Note: the PDK is modified. The flow below ran on ASAP7 with modified .lib files, in which the cells' delays, pin capacitances and power were randomly rescaled. The results are therefore not those of the original ASAP7. The other PDK files (.lef, .gds, wire RC) are unchanged.

File: src/rtl/wrr_burst_arbiter.sv
// Weighted round-robin burst arbiter for four requesters.
// Each owner holds the resource for weight(owner) done beats. It is released
// early if it drops its request, or forcibly if TIMEOUT granted cycles pass
// without a done pulse. All outputs come straight from flops.
module wrr_burst_arbiter #(
  parameter int unsigned TIMEOUT = 16
) (
  input  logic        clk,
  input  logic        rst,
  input  logic [3:0]  req,
  input  logic [15:0] weights,
  input  logic        done,
  output logic [3:0]  grant,
  output logic        grant_valid,
  output logic [1:0]  grant_id,
  output logic        timeout_err
);

  localparam logic [7:0] HCNT_MAX = 8'(TIMEOUT - 1);

  typedef enum logic {
    IDLE,
    GRANT
  } state_t;

  state_t      state_q, state_d;
  logic [1:0]  owner_q, owner_d;
  logic [1:0]  ptr_q, ptr_d;
  logic [3:0]  credit_q, credit_d;
  logic [7:0]  hcnt_q, hcnt_d;
  logic [3:0]  grant_q, grant_d;
  logic        grant_valid_q, grant_valid_d;
  logic [1:0]  grant_id_q, grant_id_d;
  logic        timeout_err_q, timeout_err_d;

  logic        found;
  logic [1:0]  winner;
  logic        beat_last;
  logic        req_dropped;
  logic        hold_expired;
  logic        release_now;

  // Rotating priority search: first set request starting at p.
  function automatic logic [2:0] pick(input logic [3:0] r, input logic [1:0] p);
    logic       f;
    logic [1:0] idx;
    logic [1:0] c;
    f   = 1'b0;
    idx = '0;
    for (int unsigned i = 0; i < 4; i++) begin
      c = p + i[1:0];
      if (!f && r[c]) begin
        f   = 1'b1;
        idx = c;
      end
    end
    return {f, idx};
  endfunction

  // Burst length for a requester; a zero weight still grants one beat.
  function automatic logic [3:0] weight_of(input logic [15:0] w, input logic [1:0] idx);
    logic [3:0] v;
    v = w[4*idx +: 4];
    return (v == 4'd0) ? 4'd1 : v;
  endfunction

  // Next-state, counters and registered-output values.
  always_comb begin
    state_d       = state_q;
    owner_d       = owner_q;
    ptr_d         = ptr_q;
    credit_d      = credit_q;
    hcnt_d        = hcnt_q;
    timeout_err_d = 1'b0;
    found         = 1'b0;
    winner        = '0;
    beat_last     = done && (credit_q == 4'd1);
    req_dropped   = !req[owner_q];
    hold_expired  = !done && (hcnt_q == HCNT_MAX);
    release_now   = 1'b0;

    case (state_q)
      IDLE: begin
        {found, winner} = pick(req, ptr_q);
        if (found) begin
          state_d  = GRANT;
          owner_d  = winner;
          credit_d = weight_of(weights, winner);
          hcnt_d   = '0;
        end
      end
      GRANT: begin
        release_now = beat_last || req_dropped || hold_expired;
        if (release_now) begin
          // Re-arbitrate from the slot after the owner, so the old owner
          // competes at lowest priority and there is no idle bubble.
          ptr_d = owner_q + 2'd1;
          {found, winner} = pick(req, ptr_d);
          timeout_err_d = hold_expired && !req_dropped;
          if (found) begin
            owner_d  = winner;
            credit_d = weight_of(weights, winner);
            hcnt_d   = '0;
          end else begin
            state_d  = IDLE;
            credit_d = '0;
            hcnt_d   = '0;
          end
        end else if (done) begin
          credit_d = credit_q - 4'd1;
          hcnt_d   = '0;
        end else begin
          hcnt_d = hcnt_q + 8'd1;
        end
      end
      default: state_d = IDLE;
    endcase

    grant_valid_d = (state_d == GRANT);
    grant_d       = grant_valid_d ? (4'b0001 << owner_d) : 4'b0000;
    grant_id_d    = grant_valid_d ? owner_d : 2'd0;
  end

  // State and output registers with asynchronous reset.
  always_ff @(posedge clk or posedge rst) begin
    if (rst) begin
      state_q       <= IDLE;
      owner_q       <= '0;
      ptr_q         <= '0;
      credit_q      <= '0;
      hcnt_q        <= '0;
      grant_q       <= '0;
      grant_valid_q <= 1'b0;
      grant_id_q    <= '0;
      timeout_err_q <= 1'b0;
    end else begin
      state_q       <= state_d;
      owner_q       <= owner_d;
      ptr_q         <= ptr_d;
      credit_q      <= credit_d;
      hcnt_q        <= hcnt_d;
      grant_q       <= grant_d;
      grant_valid_q <= grant_valid_d;
      grant_id_q    <= grant_id_d;
      timeout_err_q <= timeout_err_d;
    end
  end

  assign grant       = grant_q;
  assign grant_valid = grant_valid_q;
  assign grant_id    = grant_id_q;
  assign timeout_err = timeout_err_q;

endmodule
File: config.mk
export PLATFORM = asap7
export DESIGN_NAME = wrr_burst_arbiter
export DESIGN_NICKNAME = d
export VERILOG_FILES = /design/src/rtl/wrr_burst_arbiter.sv
export SDC_FILE = /design/constraint.sdc
export NUM_CORES = 1
export LEC_CHECK = 0
export BUFFER_PORTS_ARGS = -buffer_cell BUFx2_ASAP7_75t_R
export CAP_MARGIN = 30
export CORE_ASPECT_RATIO = 1.1
export CORE_MARGIN = 3
export CORE_UTILIZATION = 50
export CORNER = WC
export CTS_CLUSTER_SIZE = 40
export DETAILED_ROUTE_END_ITERATION = 6
export GPL_ROUTABILITY_DRIVEN = 0
export PLACE_DENSITY = 0.81
export SYNTH_ARGS = -nofsm -noshare
export SYNTH_HDL_FRONTEND = slang
export SYNTH_SLANG_ARGS = --single-unit
export WC_NLDM_LIB_FILES = /design/modified/asap7sc7p5t_AO_RVT_SS_nldm_211120.lib /design/modified/asap7sc7p5t_INVBUF_RVT_SS_nldm_220122.lib /design/modified/asap7sc7p5t_OA_RVT_SS_nldm_211120.lib /design/modified/asap7sc7p5t_SIMPLE_RVT_SS_nldm_211120.lib /design/modified/asap7sc7p5t_SEQ_RVT_SS_nldm_220123.lib
File: constraint.sdc
# times in ps, capacitances in fF
create_clock -name clk -period 1029 [get_ports clk]
set_clock_uncertainty 15 [all_clocks]
set_input_delay 154.35 -clock clk [delete_from_list [all_inputs] [get_ports clk]]
set_output_delay 154.35 -clock clk [all_outputs]
set_load 2 [all_outputs]
File: asap7_excerpts/config.mk
# From asap7/config.mk (excerpt)
# A value set with ?= is a default, which the design's own settings replace.
export DONT_USE_CELLS          = *x1p*_ASAP7* *xp*_ASAP7*
export DONT_USE_CELLS          += SDF* ICG*
export IO_PLACER_H             ?= M4
export IO_PLACER_V             ?= M5
export MIN_ROUTING_LAYER       ?= M2
export MIN_CLK_ROUTING_LAYER   ?= M4
export MAX_ROUTING_LAYER       ?= M7
File: asap7_excerpts/tech.lef
# From asap7/lef/asap7_tech_1x_201209.lef (excerpt)
LAYER M2
  TYPE ROUTING ;
  DIRECTION HORIZONTAL ;
  WIDTH 0.018 ;
  PITCH 0.045 0.036 ;
END M2
LAYER M3
  TYPE ROUTING ;
  DIRECTION VERTICAL ;
  PITCH 0.036 ;
  WIDTH 0.018 ;
END M3
LAYER M4
  TYPE ROUTING ;
  DIRECTION HORIZONTAL ;
  PITCH 0.048 ;
  WIDTH 0.024 ;
END M4
LAYER M5
  TYPE ROUTING ;
  DIRECTION VERTICAL ;
  PITCH 0.048 ;
  WIDTH 0.024 ;
END M5
LAYER M6
  TYPE ROUTING ;
  DIRECTION HORIZONTAL ;
  PITCH 0.064 ;
  WIDTH 0.032 ;
END M6
LAYER M7
  TYPE ROUTING ;
  DIRECTION VERTICAL ;
  PITCH 0.064 ;
  WIDTH 0.032 ;
  TYPE ROUTING ;
  DIRECTION VERTICAL ;
END M7
# From asap7/lef/asap7sc7p5t_28_R_1x_220121a.lef (excerpt)
SITE asap7sc7p5t
  CLASS CORE ;
  SIZE 0.054 BY 0.270 ;
END asap7sc7p5t
File: asap7_excerpts/setRC.tcl
# From asap7/setRC.tcl (excerpt)
# Resistance in kohm and capacitance in fF, per um of wire. Final timing uses extracted values instead.
set_layer_rc -layer M2 -resistance 4.62311E-02 -capacitance 1.84542E-01
set_layer_rc -layer M3 -resistance 3.63251E-02 -capacitance 1.53955E-01
set_layer_rc -layer M4 -resistance 2.03083E-02 -capacitance 1.89434E-01
set_layer_rc -layer M5 -resistance 1.93005E-02 -capacitance 1.71593E-01
set_layer_rc -layer M6 -resistance 1.18619E-02 -capacitance 1.76146E-01
set_layer_rc -layer M7 -resistance 1.25311E-02 -capacitance 1.47030E-01
set_wire_rc -signal -resistance 3.23151E-02 -capacitance 1.73323E-01
set_wire_rc -clock -resistance 5.13971E-02 -capacitance 1.44549E-01
File: asap7_excerpts/modified/cells.lib
/* modified .lib (not the original values) */
/* Excerpt of the modified library that the flow read. It holds, for a selection of cell families,
   the type with the most instances after synthesis (run 1). It also covers part of the worst setup
   path after synthesis (run 1). Some of that path's arcs have their delay table, with only the
   index points near the path's slews and loads. Where several tables fit an arc's edges, the
   slowest sets its delay; tables that set no delay on this path are left out. The other tables are
   samples, cut to their first index points. All files have the units and conditions of the first.
   Other cells, attributes and tables are omitted. */
/* /design/modified/asap7sc7p5t_AO_RVT_SS_nldm_211120.lib (modified) */
library (asap7sc7p5t_AO_RVT_SS_nldm_211120) {
  delay_model : table_lookup;
  capacitive_load_unit (1,ff);
  leakage_power_unit : "1pW";
  time_unit : "1ps";
  voltage_unit : "1V";
  nom_voltage : 0.63;
  lu_table_template (delay_template_7x7_x1) {
    variable_1 : input_net_transition;
    variable_2 : total_output_net_capacitance;
  }
  cell (AO21x1_ASAP7_75t_R) {
    area : 0.08748;
    leakage_power () {
      value : 989.253;
    }
    pin (Y) {
      direction : output;
      function : "(A1 * A2) + (B)";
      timing () {
        related_pin : "A2";
        timing_sense : positive_unate;
        timing_type : combinational;
        cell_fall (delay_template_7x7_x1) {
          index_1 ("40, 80, 160");
          index_2 ("0.72, 1.44, 2.88");
          values ( \
            "39.9903, 44.6852, 52.9288", \
            "48.1492, 53.2227, 61.7951", \
            "59.3428, 64.7009, 73.4162" \
          );
        }
      }
    }
    pin (A1) {
      direction : input;
      capacitance : 0.596827;
    }
    pin (A2) {
      direction : input;
      capacitance : 0.612772;
    }
    pin (B) {
      direction : input;
      capacitance : 0.613804;
    }
  }
  cell (AO221x1_ASAP7_75t_R) {
    area : 0.1458;
    pin (Y) {
      direction : output;
      function : "(A1 * A2) + (B1 * B2) + (C)";
      timing () {
        related_pin : "A1";
        timing_sense : positive_unate;
        timing_type : combinational;
        when : "(A2 * !B1 * !B2 * !C)";
        cell_rise (delay_template_7x7_x1) {
          index_1 ("10, 20, 40, 80");
          index_2 ("0.72, 1.44");
          values ( \
            "40.5484, 46.6821", \
            "43.8837, 50.0092", \
            "51.2385, 57.2799", \
            "63.5941, 69.7802" \
          );
        }
      }
    }
    pin (A1) {
      direction : input;
      capacitance : 0.5071;
    }
    pin (A2) {
      direction : input;
      capacitance : 0.469415;
    }
    pin (B1) {
      direction : input;
      capacitance : 0.561041;
    }
    pin (B2) {
      direction : input;
      capacitance : 0.523231;
    }
    pin (C) {
      direction : input;
      capacitance : 0.519558;
    }
  }
  cell (AOI21x1_ASAP7_75t_R) {
    area : 0.11664;
    pin (Y) {
      direction : output;
      function : "(!A1 * !B) + (!A2 * !B)";
      timing () {
        related_pin : "A1";
        timing_sense : negative_unate;
        timing_type : combinational;
        cell_rise (delay_template_7x7_x1) {
          index_1 ("20, 40, 80");
          index_2 ("0.36, 0.72");
          values ( \
            "16.1027, 18.8036", \
            "19.0715, 22.4045", \
            "23.1485, 27.271" \
          );
        }
      }
    }
    pin (A1) {
      direction : input;
      capacitance : 1.19416;
    }
    pin (A2) {
      direction : input;
      capacitance : 1.02701;
    }
    pin (B) {
      direction : input;
      capacitance : 1.23697;
    }
  }
}
/* /design/modified/asap7sc7p5t_INVBUF_RVT_SS_nldm_220122.lib (modified) */
library (asap7sc7p5t_INVBUF_RVT_SS_nldm_211120) {
  lu_table_template (delay_template_7x7_x1) {
    variable_1 : input_net_transition;
    variable_2 : total_output_net_capacitance;
  }
  cell (BUFx2_ASAP7_75t_R) {
    area : 0.0729;
    leakage_power () {
      value : 1037.25;
    }
    pin (Y) {
      direction : output;
      function : "A";
      timing () {
        related_pin : "A";
        timing_sense : positive_unate;
        timing_type : combinational;
        cell_rise (delay_template_7x7_x1) {
          index_1 ("5, 10, 20");
          index_2 ("1.44, 2.88, 5.76");
          values ( \
            "29.0444, 35.3487, 46.8448", \
            "31.302, 37.6345, 49.0123", \
            "35.5774, 41.8528, 53.3595" \
          );
        }
      }
    }
    pin (A) {
      direction : input;
      capacitance : 0.643255;
    }
  }
  cell (INVx1_ASAP7_75t_R) {
    area : 0.04374;
    leakage_power () {
      value : 403.08;
    }
    pin (Y) {
      direction : output;
      function : "!A";
      timing () {
        related_pin : "A";
        timing_sense : negative_unate;
        timing_type : combinational;
        cell_rise (delay_template_7x7_x1) {
          index_1 ("80, 160");
          index_2 ("0.72, 1.44, 2.88, 5.76");
          values ( \
            "35.5508, 47.882, 66.3989, 93.8162", \
            "46.5636, 63.6551, 89.5284, 127.974" \
          );
        }
      }
    }
    pin (A) {
      direction : input;
      capacitance : 0.538252;
    }
  }
}
/* /design/modified/asap7sc7p5t_OA_RVT_SS_nldm_211120.lib (modified) */
library (asap7sc7p5t_OA_RVT_SS_nldm_211120) {
  lu_table_template (delay_template_7x7_x1) {
    variable_1 : input_net_transition;
    variable_2 : total_output_net_capacitance;
  }
  power_lut_template (power_template_7x7_x1) {
    variable_1 : input_transition_time;
    variable_2 : total_output_net_capacitance;
  }
  cell (OA21x2_ASAP7_75t_R) {
    area : 0.10206;
    leakage_power () {
      value : 1347.67;
    }
    pin (Y) {
      direction : output;
      function : "(A1 * B) + (A2 * B)";
      timing () {
        related_pin : "A1";
        timing_sense : positive_unate;
        timing_type : combinational;
        cell_rise (delay_template_7x7_x1) {
          index_1 ("5, 10, 20");
          index_2 ("1.44, 2.88, 5.76");
          values ( \
            "25.9697, 30.9596, 39.6689", \
            "27.2864, 32.2832, 40.9953", \
            "30.2554, 35.2284, 43.9471" \
          );
        }
      }
      internal_power () {
        related_pin : "B";
        when : "(!A1 * A2)";
        rise_power (power_template_7x7_x1) {
          index_1 ("5, 10");
          index_2 ("1.44, 2.88");
          values ( \
            "0.139031, 0.145138", \
            "0.137085, 0.142978" \
          );
        }
      }
    }
    pin (A1) {
      direction : input;
      capacitance : 0.487355;
    }
    pin (A2) {
      direction : input;
      capacitance : 0.515778;
    }
    pin (B) {
      direction : input;
      capacitance : 0.505028;
    }
  }
}
/* /design/modified/asap7sc7p5t_SIMPLE_RVT_SS_nldm_211120.lib (modified) */
library (asap7sc7p5t_SIMPLE_RVT_SS_nldm_211120) {
  lu_table_template (delay_template_7x7_x1) {
    variable_1 : input_net_transition;
    variable_2 : total_output_net_capacitance;
  }
  power_lut_template (power_template_7x7_x1) {
    variable_1 : input_transition_time;
    variable_2 : total_output_net_capacitance;
  }
  cell (AND2x2_ASAP7_75t_R) {
    area : 0.08748;
    leakage_power () {
      value : 1535.75;
    }
    pin (Y) {
      direction : output;
      function : "(A * B)";
      timing () {
        related_pin : "A";
        timing_sense : positive_unate;
        timing_type : combinational;
        cell_rise (delay_template_7x7_x1) {
          index_1 ("5, 10");
          index_2 ("1.44, 2.88");
          values ( \
            "27.4817, 32.992", \
            "28.8665, 34.3742" \
          );
        }
      }
      internal_power () {
        related_pin : "B";
        rise_power (power_template_7x7_x1) {
          index_1 ("5, 10");
          index_2 ("1.44, 2.88");
          values ( \
            "0.104136, 0.108674", \
            "0.102862, 0.107099" \
          );
        }
      }
    }
    pin (A) {
      direction : input;
      capacitance : 0.469871;
    }
    pin (B) {
      direction : input;
      capacitance : 0.514907;
    }
  }
  cell (NAND2x1_ASAP7_75t_R) {
    area : 0.08748;
    leakage_power () {
      value : 479.353;
    }
    pin (Y) {
      direction : output;
      function : "(!A) + (!B)";
      timing () {
        related_pin : "A";
        timing_sense : negative_unate;
        timing_type : combinational;
        cell_rise (delay_template_7x7_x1) {
          index_1 ("5, 10");
          index_2 ("0.72, 1.44");
          values ( \
            "14.3414, 18.8888", \
            "15.9167, 20.5032" \
          );
        }
      }
    }
    pin (A) {
      direction : input;
      capacitance : 1.25786;
    }
    pin (B) {
      direction : input;
      capacitance : 1.25724;
    }
  }
  cell (NOR2x1_ASAP7_75t_R) {
    area : 0.08748;
    leakage_power () {
      value : 1082.02;
    }
    pin (Y) {
      direction : output;
      function : "(!A * !B)";
      timing () {
        related_pin : "A";
        timing_sense : negative_unate;
        timing_type : combinational;
        cell_rise (delay_template_7x7_x1) {
          index_1 ("5, 10, 20");
          index_2 ("0.72, 1.44");
          values ( \
            "17.5703, 23.4294", \
            "19.6268, 25.5294", \
            "23.1868, 29.1335" \
          );
        }
      }
    }
    pin (A) {
      direction : input;
      capacitance : 0.864989;
    }
    pin (B) {
      direction : input;
      capacitance : 0.879202;
    }
  }
  cell (OR2x2_ASAP7_75t_R) {
    area : 0.08748;
    leakage_power () {
      value : 881.184;
    }
    pin (Y) {
      direction : output;
      function : "(A) + (B)";
    }
    pin (A) {
      direction : input;
      capacitance : 0.439922;
    }
    pin (B) {
      direction : input;
      capacitance : 0.452744;
    }
  }
  cell (OR4x1_ASAP7_75t_R) {
    area : 0.10206;
    pin (Y) {
      direction : output;
      function : "(A) + (B) + (C) + (D)";
      timing () {
        related_pin : "D";
        timing_sense : positive_unate;
        timing_type : combinational;
        cell_fall (delay_template_7x7_x1) {
          index_1 ("10, 20");
          index_2 ("1.44, 2.88, 5.76");
          values ( \
            "50.0914, 57.968, 71.0124", \
            "51.4979, 59.372, 72.4137" \
          );
        }
      }
    }
    pin (A) {
      direction : input;
      capacitance : 0.515209;
    }
    pin (B) {
      direction : input;
      capacitance : 0.474188;
    }
    pin (C) {
      direction : input;
      capacitance : 0.470443;
    }
    pin (D) {
      direction : input;
      capacitance : 0.4882;
    }
  }
  cell (TIEHIx1_ASAP7_75t_R) {
    area : 0.04374;
    leakage_power () {
      value : 0.857675;
    }
    pin (H) {
      direction : output;
      function : "1";
    }
  }
  cell (XNOR2x2_ASAP7_75t_R) {
    area : 0.16038;
    leakage_power () {
      value : 2492.77;
    }
    pin (Y) {
      direction : output;
      function : "(A * B) + (!A * !B)";
      timing () {
        related_pin : "A";
        timing_sense : positive_unate;
        timing_type : combinational;
        when : "B";
        cell_rise (delay_template_7x7_x1) {
          index_1 ("5, 10");
          index_2 ("1.44, 2.88");
          values ( \
            "35.4485, 41.9905", \
            "36.9196, 43.464" \
          );
        }
      }
    }
    pin (A) {
      direction : input;
      capacitance : 0.947301;
    }
    pin (B) {
      direction : input;
      capacitance : 0.901731;
    }
  }
}
/* /design/modified/asap7sc7p5t_SEQ_RVT_SS_nldm_220123.lib (modified) */
library (asap7sc7p5t_SEQ_RVT_SS_nldm_220123) {
  lu_table_template (delay_template_7x7) {
    variable_1 : input_net_transition;
    variable_2 : total_output_net_capacitance;
  }
  power_lut_template (passive_power_template_7x1) {
    variable_1 : input_transition_time;
  }
  cell (DFFASRHQNx1_ASAP7_75t_R) {
    area : 0.37908;
    leakage_power () {
      value : 2082.28;
    }
    pin (QN) {
      direction : output;
      function : "IQN";
      timing () {
        related_pin : "CLK";
        timing_sense : non_unate;
        timing_type : rising_edge;
        cell_fall (delay_template_7x7) {
          index_1 ("5, 10");
          index_2 ("2.88, 5.76, 11.52");
          values ( \
            "143.374, 171.733, 216.812", \
            "145.935, 174.275, 219.403" \
          );
        }
      }
    }
    pin (CLK) {
      direction : input;
      capacitance : 0.47304;
      internal_power () {
        when : "(!D * !RESETN * !SETN * !QN)";
        rise_power (passive_power_template_7x1) {
          index_1 ("5, 10");
          values ( \
            "0.154956, 0.153808" \
          );
        }
      }
    }
    pin (D) {
      direction : input;
      capacitance : 0.575314;
    }
    pin (RESETN) {
      direction : input;
      capacitance : 0.767387;
    }
    pin (SETN) {
      direction : input;
      capacitance : 1.11879;
    }
    ff (IQN,IQNN) {
      clear : "!SETN";
      clocked_on : "CLK";
      next_state : "!D";
      preset : "!RESETN";
    }
  }
}
# results with the modified .lib
**Use of the excerpt's cells after synthesis (run 1)**

Cells by type:

| library cell | number | area of all instances (µm²) |
|---|---|---|
| AND2x2 | 29 | 2.537 |
| DFFASRHQNx1 | 24 | 9.098 |
| INVx1 | 24 | 1.050 |
| NAND2x1 | 18 | 1.575 |
| OA21x2 | 17 | 1.735 |
| AO21x1 | 14 | 1.225 |
| AO221x1 | 7 | 1.021 |
| AOI21x1 | 7 | 0.816 |
| OR2x2 | 7 | 0.612 |
| OR4x1 | 6 | 0.612 |
| BUFx2 | 6 | 0.437 |
| NOR2x1 | 4 | 0.350 |
| XNOR2x2 | 3 | 0.481 |
| TIEHIx1 | 1 | 0.044 |
| other types (21) | 63 | 8.077 |
| all cells | 230 | 29.670 |

**Worst setup path after synthesis (run 1), arc by arc**

Ideal clock, no wire load.

- Kind: register -> register
- Launch clock arrival: 0.0 ps

Arcs:

| library cell | pins | edges | input transition (ps) | load capacitance (fF) | cell delay (ps) | arrival at the output (ps) |
|---|---|---|---|---|---|---|
| DFFASRHQNx1 | CLK to QN | rise to fall | 0.0 | 3.10 | 143.0 | 143.0 |
| INVx1 | A to Y | fall to rise | 85.8 | 1.78 | 53.5 | 196.5 |
| AO21x1 | A1 to Y | rise to rise | 64.7 | 2.95 | 54.2 | 250.7 |
| AOI211x1 | A2 to Y | rise to fall | 50.6 | 4.69 | 74.1 | 324.8 |
| AO21x1 | A2 to Y | fall to fall | 120.7 | 0.49 | 52.2 | 377.0 |
| OR4x1 | D to Y | fall to fall | 17.1 | 1.72 | 52.6 | 429.6 |
| AOI21x1 | A1 to Y | fall to rise | 26.3 | 0.50 | 18.2 | 447.8 |
| AO221x1 | A1 to Y | rise to rise | 21.3 | 0.58 | 43.1 | 490.9 |

- Arrival time: 490.9 ps
- Required time: 964.1 ps
- Setup slack: 473.2 ps

# results with the modified .lib
==> results of run 1 <==
## layout make-up
| cell class | instances | area, µm² |
|---|---|---|
| tie | 24 | 1.05 |
| timing repair buffer | 32 | 2.33 |
| inverter | 25 | 1.14 |
| clock buffer | 4 | 0.394 |
| sequential | 24 | 9.10 |
| tap | 58 | 1.69 |
| multi-input combinational | 171 | 18.6 |
| fill | 328 | 22.8 |
## power groups by stage
stage / clock [mW] / sequential (mW) / combinational [mW]
final: 0.0112 / 0.0313 / 0.0941
after detailed placement: 0 / 0.0315 / 0.0944
after CTS: 0.0113 / 0.0312 / 0.0944
after global routing: 0.0120 / 0.0319 / 0.0989
after floorplan: 0 / 0.0276 / 0.0867
after global placement: 0 / 0.0314 / 0.0934
## sequential cells by signal, indices dropped and copies added, names as in the netlist
name and cells:
credit_q 4, owner_q 2, ptr_q 2, timeout_err 1
grant_valid 1, hcnt_q 8, grant_id 2, grant 4
## cells in the final DEF (no fill, tap or decap), types with 8 or more instances in the layout
master	synthesis	routed
AO21x1	14	14
AND3x1	11	11
OAI21x1	8	8
OA211x2	8	8
INVx1	24	23
BUFx2	6	35
NAND2x1	18	18
AND2x2	29	29
TIEHIx1	1	24
OA21x2	17	17
DFFASRHQNx1	24	24
## cell families after synthesis
| kind of cell | count (synthesis) | synth area share (%) |
|---|---|---|
| and+or+nand+nor | 85 | 25.9 |
| AOI/OAI and AO/OA | 81 | 34.1 |
| buffers and inverters | 34 | 6.54 |
| DFF | 24 | 30.7 |
| xor gates and xnor gates | 5 | 2.70 |
| other | 1 | 0.147 |
## Yosys cell counts
library cell	n	area (µm²)
AOI221x1	1	0.204
DFFASRHQNx1	24	9.10
OR2x2	7	0.612
AND3x1	11	0.962
XNOR2x2	3	0.481
AO222x2	1	0.175
NOR2x2	1	0.146
OA31x2	2	0.437
OR3x1	4	0.350
AO211x2	3	0.700
OR5x1	2	0.233
OA22x2	2	0.292
AOI211x1	4	0.700
NAND2x1	18	1.57
OAI21x1	8	0.933
AO221x1	7	1.02
BUFx3	1	0.0875
AOI21x1	7	0.816
INVx3	1	0.0729
AND4x1	3	0.306
INVx1	24	1.05
OA211x2	8	0.933
OR4x1	6	0.612
AO22x1	2	0.262
NOR2x1	4	0.350
AND2x2	29	2.54
AOI22x1	1	0.146
BUFx2	6	0.437
XOR2x2	2	0.321
AO32x1	2	0.233
AO21x1	14	1.22
OAI22x1	2	0.292
TIEHIx1	1	0.0437
OA21x2	17	1.74
BUFx6f	2	0.292
## per-layer routing
layer,vias to the layer above,part of all wire (%),track usage [%]
M1,897,-,-
M2,1187,35,8.61
M3,140,47,7.83
M4,7,16,2.41
M5,0,1.9,1.21
M6,0,0,0
M7,-,0,0
## per-stage QoR
step / util (%) / total power, mW / instance area (µm²) / instances / hold WS [ps]
6_report: 60.1 / 0.137 / 34.3 / 338 / 71.0
3_5_place_dp: 59.4 / 0.126 / 33.9 / 334 / 120
3_3_place_gp: 59.4 / 0.125 / 33.9 / 334 / 119
4_1_cts: 60.1 / 0.137 / 34.3 / 338 / 70.2
2_1_floorplan: - / 0.114 / 30.7 / 253 / 114
5_1_grt: 60.1 / 0.143 / 34.3 / 338 / 67.3
## final timing paths
kind / start / endpoint / cells after the start
max: grant_valid$_DFF_PP0_ / grant_valid / 3
min: rst / owner_q[1]$_DFF_PP0_ / 2
max reg2reg: owner_q[0]$_DFF_PP0_ / credit_q[0]$_DFFE_PP0P_ / 8
min reg2reg: hcnt_q[7]$_DFFE_PP0P_ / hcnt_q[7]$_DFFE_PP0P_ / 1
max in group asynchronous: rst / owner_q[0]$_DFF_PP0_ / 2
min in group clk: done / timeout_err$_DFF_PP0_ / 3
## critical path, delay by kind of cell, from the launching register on
family	cells	cell delay, ps
flops	1	242
buf+inv	3	252
==> flow_metrics.env, run 1 <==
export IMPL_setup_violations=0
export IMPL_netlist_instances=230
export IMPL_clock_sinks=24
export IMPL_worst_slew_pin_slew_ps=245
export IMPL_die_w_um=13.3
export IMPL_seqPwrFrac_pct=22.9
export IMPL_port_buffer_count=30
export IMPL_antenna_cells=0
export IMPL_clkPwrFrac_pct=8.2
export IMPL_path_clk_slew_ps=79
export IMPL_synthToLayoutAreaGrowth_pct=15.6
export IMPL_slowest_delay_ps=242
export IMPL_vias_per_cell=6.60
export IMPL_vias=2231
export IMPL_wl_m2_um=223
export IMPL_cts_tree="built"
export IMPL_max_slew_margin_rel_pct=23.5
export IMPL_drt_total_wl_um=636
export IMPL_grt_max_degree=25
export IMPL_grt_pass1_wl_mm=1.02
export IMPL_remaining_drc_errors=0
export IMPL_insertion_delay_ps=92
export IMPL_peakVddDrop_mv=0.917
export IMPL_detail_route_wl_per_cell_um=1.88
export IMPL_cts_htree_levels=1
export IMPL_coreArea_um2=57.1
export IMPL_die_area_um2=188
export IMPL_synth_warnings=1
export IMPL_required_ps=860
export IMPL_ys_seq_area_share_pct=30.7
export IMPL_p_leak_nw=188
export IMPL_crit_path_frequent_cell="BUFx2"
export IMPL_ios=31
export IMPL_post_cts_repair_setup_buffers=0
export IMPL_slowest_stage="DFFASRHQNx1"
export IMPL_drive_gt1_share_pct=40.4
export IMPL_post_synth_num_cell_types=35
export IMPL_clock_fmax_ghz=1.32
export IMPL_postSynthAreaPerCell_um2=0.129
export IMPL_maxCapViolCount=0
export IMPL_crit_path_cell_trace="INVx1 -> BUFx2 -> BUFx2"
export IMPL_drt_iter0_markers=71
export IMPL_die_h_um=14.1
export IMPL_finalSetupTns_ps=0
export IMPL_dr_wl_m3_um=298
export IMPL_drtAntennaViolNets=0
export IMPL_gr_total_overflow=0
export IMPL_finalHoldViolations=0
export IMPL_grt_pass1_vias=2103
export IMPL_yosys_register_bits=24
export IMPL_finalWorstSetupSlack_ps=271
export IMPL_period_minus_slack_ps=758
export IMPL_powerDensity_nw_per_um2=3980
export IMPL_slew_viol_final=0
export IMPL_period_share_pct=73.7
export IMPL_place_ws_ps=383
export IMPL_r2r_slack_ps=368
export IMPL_cellInternalPower_mw=0.0738
export IMPL_critical_path_class="flip-flop to primary output"
export IMPL_outcome="complete, no violations"
export IMPL_min_path_type="input port to async pin"
export IMPL_post_cts_resized=0
export IMPL_rsz0062_at_grt="false"
export IMPL_cts_root_buf="BUFx2"
export IMPL_ctsHoldBuffers=0
export IMPL_critPathCaptureType="primary output"
export IMPL_fin_nets=304
export IMPL_rows=29
export IMPL_cts_path_max_buffers=2
export IMPL_dp_hpwl_um=540
export IMPL_track_usage_pct=4.11
export IMPL_synth_cell_area_um2=29.7
export IMPL_power_switching_mw=0.0627
export IMPL_start_util_pct=52.0
export IMPL_start_kind="flip-flop"
export IMPL_switching_share_pct=45.9
export IMPL_wl_m4_um=102
export IMPL_combPwrFrac_pct=68.9
export IMPL_crit_fanout=13
export IMPL_drt_pass1_iterations=6
export IMPL_cts_made_buffers=3
export IMPL_arrival_ps=589
No activity file was read; power rests on OpenSTA's default activity.
==> run 2: changes to the inputs <==
- clock period: 1029 -> 710 ps (I/O delays scaled with it)
# results with the modified .lib
==> run 2 against run 1 <==
Effect of this change: sequential power rose by 39%; wire length decreased by 2.4%; via count up 1.6%; critical endpoint is now credit_q[0]$_DFFE_PP0P_.
==> flow_metrics.env, run 2 (synthesized netlist as in run 1, its figures left out) <==
export IMPL_outcome="complete, no violations"
export IMPL_clkPwrFrac_pct=8.3
export IMPL_drive_gt1_share_pct=40.8
export IMPL_power_switching_mw=0.0905
export IMPL_vias=2267
export IMPL_min_path_type="input port to async pin"
export IMPL_remaining_drc_errors=0
export IMPL_drt_iter0_markers=50
export IMPL_max_slew_margin_rel_pct=28.9
export IMPL_cts_root_buf="BUFx2"
export IMPL_grt_pass1_wl_um=994
export IMPL_combPwrFrac_pct=69.8
export IMPL_cts_tree="built"
export IMPL_antenna_cells=0
export IMPL_largest_register_ffs=8
export IMPL_p_total_mw=0.198
export IMPL_seqPwrFrac_pct=22.0
export IMPL_post_cts_repair_setup_buffers=0
export IMPL_die_w_um=13.3
export IMPL_path_clk_slew_ps=82
export IMPL_grt_max_degree=25
export IMPL_required_ps=758
export IMPL_drt_pass1_iterations=3
export IMPL_track_usage_pct=3.96
export IMPL_die_h_um=14.1
export IMPL_period_minus_slack_ps=602
export IMPL_place_inst=336
export IMPL_crit_fanout=6
export IMPL_grt_pass1_vias=2027
export IMPL_coreArea_um2=57.1
export IMPL_finalHoldViolations=0
export IMPL_final_common_cell="BUFx2"
export IMPL_worst_slew_pin_slew_ps=228
export IMPL_critPathCaptureType="flip-flop"
export IMPL_maxCapViolCount=0
export IMPL_final_cell_mix="BUFx2, AND2x2, DFFASRHQNx1, TIEHIx1, INVx1"
export IMPL_start_kind="flip-flop"
export IMPL_worstSetupStartpoint="ptr_q[1]$_DFFE_PP0P_"
export IMPL_rsz0062_at_grt="false"
export IMPL_rows=29
export IMPL_cellInternalPower_mw=0.107
export IMPL_switching_share_pct=45.7
export IMPL_period_share_pct=84.8
export IMPL_gr_total_overflow=0
export IMPL_die_area_um2=188
export IMPL_clock_fmax_ghz=1.66
export IMPL_cts_htree_levels=1
export IMPL_ios=31
export IMPL_drt_total_wl_um=621
export IMPL_detail_route_wl_per_cell_um=1.83
export IMPL_start_util_pct=52.0
export IMPL_p_leak_nw=189
export IMPL_powerDensity_nw_per_um2=5750
export IMPL_cts_path_max_buffers=2
export IMPL_fillers=312
export IMPL_clock_sinks=24
export IMPL_postLayoutCellArea_um2=34.4
export IMPL_regMostFlops="hcnt_q"
export IMPL_setup_violations=0
export IMPL_peakVddDrop_mv=1.19
export IMPL_drtAntennaViolNets=0
export IMPL_postPlaceCellArea_um2=34.0
export IMPL_ctsHoldBuffers=0
export IMPL_slew_viol_final=0
export IMPL_port_buffer_count=30
export IMPL_fin_nets=306
export IMPL_synthToLayoutAreaGrowth_pct=16.1
export IMPL_cts_made_buffers=3
export IMPL_vias_per_cell=6.67
export IMPL_final_cell_count_no_fill=340
export IMPL_post_cts_resized=0
export IMPL_finalSetupTns_ps=0
export IMPL_dp_hpwl_um=518
export IMPL_r2r_start="ptr_q[1]$_DFFE_PP0P_"
export IMPL_arrival_ps=650
export IMPL_critical_path_class="flip-flop to flip-flop"
export IMPL_insertion_delay_ps=93
[run 2: changes by cell type in the layout (fill, tap and decap cells not counted), sizes merged]
cell  before  now
BUF       36   38
[run 2: routing by layer]
layer  global-route usage [%]  wire (µm)  up-vias
M6                          0          0        0
M4                       2.49         93        9
M1                          -          -      901
M2                       8.37        236     1239
M5                       1.01         11        0
M3                       7.47        280      118
M7                          0          0        -
[run 2: area by class of cell]
cell class              count  area (µm²)  area share [%]
flip-flops and latches     24        9.10            26.4
repair buffers             34        2.48            7.20
multi-input cells         171        18.6            54.0
inverters                  25        1.14            3.30
tie cells                  24        1.05            3.05
clock buffers               4       0.394            1.14
well taps                  58        1.69            4.91
[run 2: worst paths after layout]
check | endpoint | cells past startpoint | slack (ps)
min reg2reg | hcnt_q[1]$_DFFE_PP0P_ | 2 | 118
max reg2reg | credit_q[0]$_DFFE_PP0P_ | 7 | 108
max | credit_q[0]$_DFFE_PP0P_ | 7 | 108
min | hcnt_q[1]$_DFFE_PP0P_ | 2 | 25
min in group clk | timeout_err$_DFF_PP0_ | 3 | 26
max in group asynchronous | grant_valid$_DFF_PP0_ | 2 | 587
[run 2: through the flow]
| stage | util (%) | setup slack (ps) | hold slack (ps) |
|---|---|---|---|
| 2_1_floorplan | - | 154 | 109 |
| 3_3_place_gp | 59.6 | 126 | 119 |
| 3_5_place_dp | 59.6 | 122 | 121 |
| 4_1_cts | 60.3 | 110 | 24.3 |
| 5_1_grt | 60.3 | 83.0 | 21.0 |
| 6_report | 60.3 | 108 | 25.5 |
[run 2: critical path, cell delays in order, from the launching register on]
cell	delay (ps)
DFFASRHQNx1	181
INVx1	59
AO21x1	57
AOI211x1	86
AO21x1	56
OR4x1	54
AOI21x1	20
AO221x1	44
[run 2: power groups by stage]
stage          sequential [mW]  clock, mW  combinational [mW]
2_1_floorplan           0.0400          0               0.126
3_3_place_gp            0.0439          0               0.137
5_1_grt                 0.0446     0.0174               0.145
3_5_place_dp            0.0440          0               0.138
4_1_cts                 0.0435     0.0165               0.138
6_report                0.0435     0.0164               0.138
==> run 3: changes to the inputs <==
- PLACE_DENSITY: 0.81 -> 0.84
- clock period: 710 -> 500 ps (I/O delays scaled with it)
# results with the modified .lib
==> run 3 against run 2 <==
Effect of this change: the run now ends with negative setup slack unresolved; total power grew 69%; utilization increased by 8.7 points; die area stayed put; sequential share of layout area down 3.3 points; worst setup slack got worse by 170 ps; critical path depth unchanged; flip-flop and latch count unchanged; final cell count grew 16%; design area grew 14%; highest routed layer unchanged.
==> flow_metrics.env, run 3 (synthesized netlist as in run 1, its figures left out) <==
export IMPL_outcome="finished with violations"
export IMPL_violations="negative setup slack"
export IMPL_grt_pass1_vias=2409
export IMPL_dr_wl_m3_um=361
export IMPL_postPlaceCellArea_um2=37.1
export IMPL_clock_sinks=24
export IMPL_die_h_um=14.1
export IMPL_grt_pass1_wl_mm=1.15
export IMPL_clock_fmax_ghz=1.77
export IMPL_maxCapViolCount=0
export IMPL_crit_fanout=5
export IMPL_wl_m2_um=236
export IMPL_peakVddDrop_mv=2.13
export IMPL_final_cell_mix="BUFx2, AND2x2, DFFASRHQNx1, TIEHIx1, INVx1"
export IMPL_coreArea_um2=57.1
export IMPL_period_share_pct=113
export IMPL_cts_tree="built"
export IMPL_finalHoldViolations=0
export IMPL_rows=29
export IMPL_r2r_start="owner_q[0]$_DFF_PP0_"
export IMPL_drt_pass1_iterations=4
export IMPL_vias=2486
export IMPL_powerDensity_nw_per_um2=8470
export IMPL_start_kind="flip-flop"
export IMPL_p_leak_nw=237
export IMPL_slowest_delay_ps=181
export IMPL_dp_hpwl_um=571
export IMPL_slew_viol_final=0
export IMPL_hold_ws_ps=26.6
export IMPL_synthToLayoutAreaGrowth_pct=32.8
export IMPL_regMostFlops="hcnt_q"
export IMPL_cts_made_buffers=3
export IMPL_drtAntennaViolNets=0
export IMPL_antenna_cells=0
export IMPL_ios=31
export IMPL_final_common_cell="BUFx2"
export IMPL_gr_total_overflow=0
export IMPL_worst_slew_pin_slew_ps=216
export IMPL_cts_root_buf="BUFx2"
export IMPL_remaining_drc_errors=0
export IMPL_setup_violations=18
export IMPL_path_clk_slew_ps=75
export IMPL_drive_gt1_share_pct=52.5
export IMPL_wl_m4_um=103
export IMPL_max_slew_margin_rel_pct=32.5
export IMPL_place_inst=375
export IMPL_largest_register_ffs=8
export IMPL_critical_path_class="flip-flop to flip-flop"
export IMPL_period_minus_slack_ps=564
export IMPL_arrival_ps=609
export IMPL_slowest_stage="DFFASRHQNx1"
export IMPL_insertion_delay_ps=90
export IMPL_track_usage_pct=4.55
export IMPL_vias_per_cell=6.33
export IMPL_postLayoutCellArea_um2=39.4
export IMPL_finalWorstSetupSlack_ps=-64.4
export IMPL_crit_path_cell_trace="AND2x2 -> AO222x2 -> AND2x2 -> AO221x1 -> AOI211x1 -> AO221x1 -> AO221x1"
export IMPL_min_path_type="input port to async pin"
export IMPL_required_ps=545
export IMPL_final_cell_count_no_fill=393
export IMPL_port_buffer_count=30
export IMPL_drt_iter0_markers=69
export IMPL_start_util_pct=52.0
export IMPL_cts_htree_levels=1
export IMPL_critPathCaptureType="flip-flop"
export IMPL_worstSetupStartpoint="owner_q[0]$_DFF_PP0_"
export IMPL_cts_path_max_buffers=2
export IMPL_fillers=292
export IMPL_grt_max_degree=25
export IMPL_drt_total_wl_um=710
export IMPL_die_w_um=13.3
export IMPL_die_area_um2=188
export IMPL_fin_nets=359
export IMPL_rsz0062_at_grt="true"
export IMPL_crit_path_frequent_cell="AO221x1"
export IMPL_detail_route_wl_per_cell_um=1.81
## run 3: changes by cell type in the layout (fill, tap and decap cells not counted), sizes merged
cell,change
BUF,+51
OAI22,+1
AO222,+1
## run 3: what timing repair did
item | CTS | global route
endpoints found under the hold margin | 24 | 0
gates cloned | 2 | 0
setup buffers | 10 | 1
gates resized for setup | 18 | 2
endpoints found under the setup margin | 23 | 21
hold buffers | 1 | 0
pin swaps | 19 | 13
## run 3: worst paths after layout
kind | slack (ps) | depth (start not counted) | to
setup / recovery | -64 | 7 | credit_q[0]$_DFFE_PP0P_
hold / removal | 27 | 3 | grant_id[1]$_DFF_PP0_
setup reg to reg | -64 | 7 | credit_q[0]$_DFFE_PP0P_
hold reg to reg | 127 | 1 | hcnt_q[7]$_DFFE_PP0P_
max in group asynchronous | 380 | 3 | timeout_err$_DFF_PP0_
min in group clk | 33 | 4 | timeout_err$_DFF_PP0_
## run 3: cell type report
type                    count  area (µm²)  share of cell area, %
repair buffers             85        6.78                   17.2
clock buffers               4       0.394                  0.999
inverters                  25        1.21                   3.07
tie cells                  24        1.05                   2.66
flip-flops and latches     24        9.10                   23.1
well taps                  58        1.69                   4.29
multi-input cells         173        19.2                   48.7
## run 3: critical path: cells and delay by family, from the launching register on
family	cells	cell delay, ps
simple gates	2	96
flops	1	181
compound gates	5	242
## run 3: per-layer routing
metal  global-route usage (%)  part of all wire (%)  up-vias
M4                       2.31                    15        7
M5                      0.907                   1.1        0
M3                       9.92                    51      161
M2                       8.79                    33     1303
M1                          -                     -     1015
M7                          0                     0        -
M6                          0                     0        0
## run 3: report_power, final
| group | total, mW | switching, mW | internal [mW] | leakage, nW |
|---|---|---|---|---|
| registers | 0.0530 | 0.00918 | 0.0438 | 27.6 |
| logic | 0.258 | 0.123 | 0.134 | 206 |
| clock network | 0.0228 | 0.0138 | 0.00903 | 3.37 |
## run 3: per-stage QoR
stage	total power [mW]	setup TNS (ps)	setup WS (ps)	util, %
detailed placement	0.285	-802	-67.9	65.1
floorplan	0.236	-269	-42.4	-
global placement	0.282	-612	-58.5	65.1
CTS	0.328	-466	-65.5	68.7
global route	0.347	-798	-81.4	69.0
finish	0.334	-512	-64.4	69.0
